--- src/rtl/mbist_pkg.sv ---
// Shared types for the MBIST read-compare analyzer: background pattern codes,
// the expected byte for each code, and the analyzer FSM state encoding.
package mbist_pkg;

    typedef enum logic [2:0] {
        PAT_AA   = 3'b000,
        PAT_55   = 3'b001,
        PAT_F0   = 3'b010,
        PAT_0F   = 3'b011,
        PAT_00   = 3'b100,
        PAT_FF   = 3'b101,
        PAT_BAD6 = 3'b110,
        PAT_BAD7 = 3'b111
    } pat_code_e;

    localparam logic [7:0] PAT_BYTE_AA = 8'hAA;
    localparam logic [7:0] PAT_BYTE_55 = 8'h55;
    localparam logic [7:0] PAT_BYTE_F0 = 8'hF0;
    localparam logic [7:0] PAT_BYTE_0F = 8'h0F;
    localparam logic [7:0] PAT_BYTE_00 = 8'h00;
    localparam logic [7:0] PAT_BYTE_FF = 8'hFF;

    typedef enum logic [1:0] {
        ST_IDLE    = 2'd0,
        ST_COMPARE = 2'd1,
        ST_FLUSH   = 2'd2
    } state_e;

    // Codes 110/111 have no background pattern; a pass with them compares nothing.
    function automatic logic is_bad_code(pat_code_e code);
        return (code == PAT_BAD6) || (code == PAT_BAD7);
    endfunction

endpackage

--- src/rtl/mbist_analyzer_decoder.sv ---
// Pattern-code to expected-byte decoder. Undefined codes decode to 00; the
// analyzer never compares against them.
module mbist_analyzer_decoder
    import mbist_pkg::*;
(
    input  pat_code_e   code,
    output logic [7:0]  exp_data
);

    // Pure lookup of the background byte.
    always_comb begin
        exp_data = PAT_BYTE_00;
        case (code)
            PAT_AA:  exp_data = PAT_BYTE_AA;
            PAT_55:  exp_data = PAT_BYTE_55;
            PAT_F0:  exp_data = PAT_BYTE_F0;
            PAT_0F:  exp_data = PAT_BYTE_0F;
            PAT_00:  exp_data = PAT_BYTE_00;
            PAT_FF:  exp_data = PAT_BYTE_FF;
            default: exp_data = PAT_BYTE_00;
        endcase
    end

endmodule

--- src/rtl/mbist_analyzer.sv ---
// MBIST read-data analyzer. Compares each valid read against the background
// byte of the code latched at start, through a one-stage register pipeline.
// Optional macro MBIST_FAIL_LOG_EN: capture address/data of the first mismatch.
//
//   state      | meaning
//   -----------+-----------------------------------------------------------
//   ST_IDLE    | waiting for start; reads ignored, results held
//   ST_COMPARE | pass running; each rd_valid registered, compared next cycle
//   ST_FLUSH   | last read in pipeline; retire it, pulse done, back to idle
module mbist_analyzer
    import mbist_pkg::*;
#(
    parameter int ADDR_W = 4,
    parameter int CNT_W  = 8
) (
    input  logic              clk,
    input  logic              rst_n,
    input  logic              start,
    input  logic [2:0]        q,
    input  logic              rd_valid,
    input  logic              rd_last,
    input  logic [ADDR_W-1:0] rd_addr,
    input  logic [7:0]        rd_data,
    output logic              busy,
    output logic              done,
    output logic              fail,
    output logic [CNT_W-1:0]  fail_count,
    output logic              bad_code,
    output logic [ADDR_W-1:0] ff_addr,
    output logic [7:0]        ff_data
);

    state_e             state_q, state_d;
    pat_code_e          code_q, code_d;
    logic               bad_code_q, bad_code_d;
    logic               done_q, done_d;
    logic               fail_q, fail_d;
    logic [CNT_W-1:0]   fail_count_q, fail_count_d;
    logic               pipe_valid_q, pipe_valid_d;
    logic               pipe_last_q, pipe_last_d;
    logic [7:0]         pipe_data_q, pipe_data_d;
    logic [7:0]         exp_data;
    logic               pass_start;
    logic               mismatch;

    mbist_analyzer_decoder u_decoder (
        .code     (code_q),
        .exp_data (exp_data)
    );

    assign pass_start = (state_q == ST_IDLE) && start;
    assign mismatch   = pipe_valid_q && !bad_code_q && (pipe_data_q != exp_data);

    // Next-state, code latch and read pipeline capture.
    always_comb begin
        state_d      = state_q;
        code_d       = code_q;
        bad_code_d   = bad_code_q;
        done_d       = 1'b0;
        pipe_valid_d = 1'b0;
        pipe_last_d  = 1'b0;
        pipe_data_d  = pipe_data_q;
        case (state_q)
            ST_IDLE: begin
                if (start) begin
                    code_d     = pat_code_e'(q);
                    bad_code_d = is_bad_code(pat_code_e'(q));
                    state_d    = ST_COMPARE;
                end
            end
            ST_COMPARE: begin
                if (rd_valid) begin
                    pipe_valid_d = 1'b1;
                    pipe_last_d  = rd_last;
                    pipe_data_d  = rd_data;
                    if (rd_last) state_d = ST_FLUSH;
                end
            end
            ST_FLUSH: begin
                done_d  = pipe_last_q;
                state_d = ST_IDLE;
            end
            default: state_d = ST_IDLE;
        endcase
    end

    // Mismatch accounting; the counter saturates at all-ones.
    always_comb begin
        fail_d       = fail_q;
        fail_count_d = fail_count_q;
        if (pass_start) begin
            fail_d       = 1'b0;
            fail_count_d = '0;
        end else if (mismatch) begin
            fail_d = 1'b1;
            if (fail_count_q != {CNT_W{1'b1}})
                fail_count_d = fail_count_q + {{(CNT_W-1){1'b0}}, 1'b1};
        end
    end

    // State, pipeline and result registers.
    always_ff @(posedge clk) begin
        if (!rst_n) begin
            state_q      <= ST_IDLE;
            code_q       <= PAT_AA;
            bad_code_q   <= 1'b0;
            done_q       <= 1'b0;
            fail_q       <= 1'b0;
            fail_count_q <= '0;
            pipe_valid_q <= 1'b0;
            pipe_last_q  <= 1'b0;
            pipe_data_q  <= '0;
        end else begin
            state_q      <= state_d;
            code_q       <= code_d;
            bad_code_q   <= bad_code_d;
            done_q       <= done_d;
            fail_q       <= fail_d;
            fail_count_q <= fail_count_d;
            pipe_valid_q <= pipe_valid_d;
            pipe_last_q  <= pipe_last_d;
            pipe_data_q  <= pipe_data_d;
        end
    end

    assign busy       = (state_q != ST_IDLE);
    assign done       = done_q;
    assign fail       = fail_q;
    assign fail_count = fail_count_q;
    assign bad_code   = bad_code_q;

`ifdef MBIST_FAIL_LOG_EN
    logic [ADDR_W-1:0] pipe_addr_q, pipe_addr_d;
    logic [ADDR_W-1:0] ff_addr_q, ff_addr_d;
    logic [7:0]        ff_data_q, ff_data_d;

    // First-mismatch capture; fail_q low means no mismatch yet this pass.
    always_comb begin
        pipe_addr_d = pipe_addr_q;
        ff_addr_d   = ff_addr_q;
        ff_data_d   = ff_data_q;
        if ((state_q == ST_COMPARE) && rd_valid) pipe_addr_d = rd_addr;
        if (pass_start) begin
            ff_addr_d = '0;
            ff_data_d = '0;
        end else if (mismatch && !fail_q) begin
            ff_addr_d = pipe_addr_q;
            ff_data_d = pipe_data_q;
        end
    end

    // Capture registers.
    always_ff @(posedge clk) begin
        if (!rst_n) begin
            pipe_addr_q <= '0;
            ff_addr_q   <= '0;
            ff_data_q   <= '0;
        end else begin
            pipe_addr_q <= pipe_addr_d;
            ff_addr_q   <= ff_addr_d;
            ff_data_q   <= ff_data_d;
        end
    end

    assign ff_addr = ff_addr_q;
    assign ff_data = ff_data_q;
`else
    logic unused_rd_addr;
    assign unused_rd_addr = ^rd_addr;
    assign ff_addr        = '0;
    assign ff_data        = '0;
`endif

endmodule

--- config.mk ---
export PLATFORM = ihp-sg13g2
export DESIGN_NAME = mbist_analyzer
export DESIGN_NICKNAME = d
export VERILOG_FILES = /design/src/rtl/mbist_pkg.sv /design/src/rtl/mbist_analyzer_decoder.sv /design/src/rtl/mbist_analyzer.sv
export SDC_FILE = /design/constraint.sdc
export NUM_CORES = 1
export LEC_CHECK = 0
export BUFFER_PORTS_ARGS = -buffer_cell sg13g2_buf_2
export CORE_MARGIN = 22
export CORE_UTILIZATION = 34
export DETAILED_ROUTE_END_ITERATION = 10
export PLACE_DENSITY_LB_ADDON = 0.15
export RECOVER_POWER = 50
export SLEW_MARGIN = 0
export SYNTH_ARGS = -nofsm -noshare
export SYNTH_HDL_FRONTEND = slang
export SYNTH_SLANG_ARGS = --single-unit
--- constraint.sdc ---
create_clock -name clk -period 1.4 [get_ports clk]
set_input_delay 0.07 -clock clk [delete_from_list [all_inputs] [get_ports clk]]
set_output_delay 0.07 -clock clk [all_outputs]
set_load 0.005 [all_outputs]
# --- Yosys cells after proc, flatten, opt, wreduce, memory -nomap -nowiden ---
# Cells that the tools add are included.
word_totals:
  regBits: 26
  word_cells: 46
  in_bits: 20
  out_inout_bits: 24
classes:
  reduce_logical: 16
  n_bitwise: 1
  mux: 6
  n_eq_ne: 13
  n_addsub: 1
ops:
  columns: ["operator", "n"]
  rows:
  - ["$pmux 8 s5", 1]
  - ["$reduce_and 2->1", 5]
  - ["$eq 3x3->1 const B", 3]
  - ["$add 8x1->8 const B", 1]
  - ["$ne 8x8->1", 1]
  - ["$ne 8x8->1 const B", 1]
  - ["$eq 3x2->1 const B", 2]
  - ["$mux 2", 3]
  - ["$ne 2x2->1 const B", 3]
  - ["$reduce_and 3->1", 2]
  - ["$pmux 2 s2", 1]
  - ["$eq 3x1->1 const B", 1]
  - ["$logic_and 1x1->1", 3]
  - ["$logic_not 3->1", 1]
  - ["$eq 2x1->1 const B", 1]
  - ["$eq 2x2->1 const B", 1]
  - ["$logic_not 2->1", 1]
  - ["$reduce_bool 2->1", 1]
  - ["$reduce_or 2->1", 1]
  - ["$logic_not 1->1", 1]
  - ["$logic_or 1x1->1", 1]
  - ["$mux 1", 1]
  - ["$not 1->1", 1]

# --- Longest topological paths before layout ---
depth:
  depth_word: 5
  ltp_mapped: 7

# --- Modules after synthesis ---
# Synthesis repeated with hierarchy kept, for this count alone.
unflattened:
  cells_unflattened: 158
  area_unflattened_um2: 2507.5
modules_own_cells:
  columns: ["mod", "area_per_inst_um2", "cells_per_inst", "n_inst"]
  rows:
  - ["mbist_analyzer", 2391.4, 146, 1]
  - ["mbist_analyzer_decoder", 116.1, 12, 1]

# --- Worst setup path before layout ---
# OpenSTA, ideal clock, no wires.
synth_timing:
  path_kind: "register to register"
  startpoint: "register fail_count_q[0] (netlist: fail_count[0])"
  endpoint: "register fail_count_q[1] (netlist: fail_count[1])"
  setup_ns: 0.122
  stages_incl_launch_ff: 7
  path_slack_ns: 0.273
  n_path_buf: 0
  arrival_ns: 1.005
  cell_sequence: "dfrbpq_1 > and3_2 > nand4_1 > or2_1 > and2_2 > nand3_1 > mux2_1"
synth_via:
  elab_chain_len: 2
synth_lines:
  columns: ["item", "line_no", "source"]
  rows:
  - ["start, declared", "mbist_analyzer.sv:38", "logic [CNT_W-1:0] fail_count_q, fail_count_d;"]
  - ["start signal, assigned", "mbist_analyzer.sv:119", "fail_count_q <= fail_count_d;"]
  - ["parallel branches: the longest is 2 deep, another holds $add 8x1->8", null, null]
# Several ways; the timed one is not identified.
# A chain may end at the register's enable or synchronous reset.

# --- Worst setup path in the final report ---
layout_timing:
  startpoint: "register code_q[0]"
  endpoint: "register fail_count_q[6] (netlist: fail_count[6])"
layout_via:
  elab_chain_len: 5
layout_lines:
  columns: ["item", "line_no", "source"]
  rows:
  - ["start, declared", "mbist_analyzer.sv:34", "pat_code_e code_q, code_d;"]
  - ["start signal, assigned", "mbist_analyzer.sv:115", "code_q <= code_d;"]
  - ["$eq 3x3->1 (tied with other cells)", "mbist_analyzer_decoder.sv:13", "case (code)"]
  - ["$pmux 8 s5 *", "mbist_analyzer_decoder.sv:13", null]
  - ["$ne 8x8->1 *", "mbist_analyzer.sv:52", "assign mismatch = pipe_valid_q && !bad_code_q && (pipe_data_q != exp_data);"]
  - ["$logic_and 1x1->1 *", "mbist_analyzer.sv:52", null]
  - ["$reduce_and 2->1 (no line) *", null, null]
# Mark *: on every way between the ends. The rest lies on a longest branch, timed or not.

==> run summary <==
Outcome = completed
Vias in the first global route = 1,233
Synthesis warning total = 1
Clock root buffer = buf_4
Clock-pin transition on the worst setup and hold timing paths = 0.05 ns
Insertion delay to the later sink of the worst-skew pair = 0.20 ns
Area of the die = 0.0171 mm2
Via density = 5.11
Placed cell count = 217
I/O Buffers = 27
Number of DRC violations after detailed-routing iteration 0 = 15
TritonCTS clock tree = done
Final wirelength = 4830 um
Maximum clock rate = 0.791 GHz
Req. time, crit path = 1.45 ns
N_diodes = 0
Endpoint class of the critical path = register
GRT Util Overall = 0.0405
Setup TNS = 0 ns
Post-DRT Antenna Nets = 0
Startpoint of the lowest-slack register-to-register path = code_q[0]
VDD IR max = 3400 uV
H-tree depth = 2
Number of setup buffers added after CTS = 0
Wire length of the first global-routing pass = 7560 um
Fraction of the yosys area taken by sequential cells = 0.497
Most frequent cells in the layout = 26 x dfrbpq_1, 26 x tiehi, 19 x a21oi_1
Register-to-register path setup slack = 0.14 ns
Synth unique cells = 29
FF+latch count, synth = 26
Number of max-fanout violations in the final report = 0
Endpoint with the worst hold slack = pipe_last_q
Share of the synthesized area in the top cell type = 0.497
Finish-stage setup viols = 0
Post-layout min period = 1.26 ns
Die height = 131 um
Post-Route Skew = 0.00432 ns
Logic depth of the worst register-to-register path = 7
DRC Markers = 0
Vias after detailed routing = 1,144
Hold violation total from the final report = 0
Leak pwr = 260 nW
Wire length per cell after detailed routing = 21.6 um
Combinational share of power = 0.080
Worst slew slack as a fraction of its limit = 0.870
Iteration count of the initial detailed-routing pass = 4
Post-place setup slack = 0.154 ns
Fill cell total of the finished layout = 480
Die boundary width = 131 um
Hold Path Stages = 2
Sequential group share of total power = 0.715
Initial Util = 0.357
RSZ-0062 raised after global routing = no
Psw = 244 uW
Tapcells = 0
Switching fraction of total power = 0.167
Number of nets in the finished design = 244
Arrival time at the worst endpoint = 1.32 ns
Top fanout value on the critical path = 8
Standard-cell row count = 22
Maximum clock path buffer count = 2
GPL Wtd Cong = 0.536
Transition time of the tightest slew-check pin = 0.326 ns
Antenna violations before repair = 0
Post-cts gate resize count = 0
Max-cap violations = 0
Area Growth Syn to Fin = 19.3%
I/O pin cnt = 44
Cell types occupying the most area after synthesis = dfrbpq_1 50%, a21oi_1 6.7%, mux2_1 5.0%, o21ai_1 5.0%, buf_1 4.0%
Cell Pwr Density = 477 mW/mm2
Critical Path Source Type = register
Synth area leader = dfrbpq_1
Startpoint of the most critical hold path = rd_last
Syn Inst Count = 163
Classification of the worst setup path = reg -> reg
Internal Pwr Total = 1.21 mW
Post-DP HPWL = 3850 um
Num CTS Buffers = 5
Portion of the clock cycle consumed by the worst path in the final layout = 0.903
Final cell count without fillers = 224
End of the worst register-to-register path = fail_count[6]
Synthesized area = 0.00256 mm2
Final setup slack of the worst path = 0.136 ns
Proportion of layout cells with a drive suffix above 1 = 0.112
Post-synthesis average cell area = 15.7 um2
Worst hold path class = in -> reg
Largest net degree at the start of global routing = 9
Overall overflow remaining after global route = 0
Predominant post-synthesis flop cell = dfrbpq_1
Hold buffer count at CTS = 0
Core utilization of the finished layout = 0.426
Core ar. = 0.00719 mm2
Clock sinks = 26
Fin. max-slew vios = 0
Clk pwr share = 0.205
power by group through the flow:
| stage | registers [mW] | clock network [mW] | logic [mW] |
|---|---|---|---|
| detailed placement | 1.06 | 0 | 0.116 |
| CTS | 1.04 | 0.315 | 0.116 |
| finish | 1.04 | 0.299 | 0.116 |
| global placement | 1.06 | 0 | 0.115 |
| floorplan | 1.05 | 0 | 0.0856 |
| global route | 1.04 | 0.340 | 0.134 |
routing by layer:
metal	global-route usage	wire (um)	vias to the layer above
Metal5	0	0	-
Metal3	0.0708	2340	0
Metal4	0	0	0
Metal2	0.0936	2490	485
Metal1	-	-	659
cells in the mapped netlist, types with 2 or more instances:
library cell,count
inv_1,6
nand2b_1,2
nor3_1,6
nand2_1,14
nand4_1,5
dfrbpq_1,26
buf_1,14
nor2b_2,2
nand3_1,7
nor2_1,12
or3_1,2
o21ai_1,14
and2_1,10
a21oi_1,19
nand3b_1,2
mux2_1,7
and4_1,3
worst max-delay path, cell delays in order, from the launching register on:
cell and delay (ns):
dfrbpq_1 0.26, nor2b_2 0.16, a21oi_1 0.09, mux2_1 0.15, nand4_1 0.05, buf_2 0.13
nand3b_1 0.10, a221oi_1 0.18
worst max-delay path by stage:
stage,from,end,slack [ns],cells past startpoint
6_report,code_q[0],fail_count[6],0.14,7
5_1_grt,code_q[0],fail_count[6],0.03,7
4_1_cts,code_q[0],fail_count[6],0.13,7
3_5_place_dp,code_q[0],fail_count[1],0.15,7
3_3_place_gp,code_q[0],fail_count[1],0.15,7
2_1_floorplan,fail_count[0],fail_count[1],0.27,6
sequential cells by signal, indices dropped and copies added (netlist names):
register	count
bad_code	1
code_q	3
done	1
fail	1
fail_count	8
pipe_data_q	8
pipe_last_q	1
pipe_valid_q	1
state_q	2
final cells by class:
cell class              count  area, um2  area share
inverters                   6       32.7      0.0107
multi-input cells         113       1120       0.365
clock inverters             2       10.9     0.00356
tie cells                  38        276      0.0902
flip-flops and latches     26       1270       0.417
clock buffers               5       72.6      0.0237
repair buffers             34        276      0.0902
stage by stage:
| stage | area (um2) | hold WS [ns] | total power [mW] |
|---|---|---|---|
| detailed placement | 3000 | 0.241 | 1.17 |
| CTS | 3080 | 0.0236 | 1.47 |
| global placement | 3000 | 0.241 | 1.17 |
| global route | 3060 | 0.0185 | 1.52 |
| floorplan | 2820 | 0.157 | 1.14 |
| finish | 3060 | 0.0300 | 1.46 |
cell families after synthesis:
kind of cell / share of synthesized area
AO/OA/AOI/OAI: 0.127
flip-flops: 0.497
AND/OR/NAND/NOR: 0.253
XOR/XNOR: 0.00567
buffers and inverters: 0.0616
multiplexers: 0.0496
other: 0.00567
(Power assumes the default switching activity.)
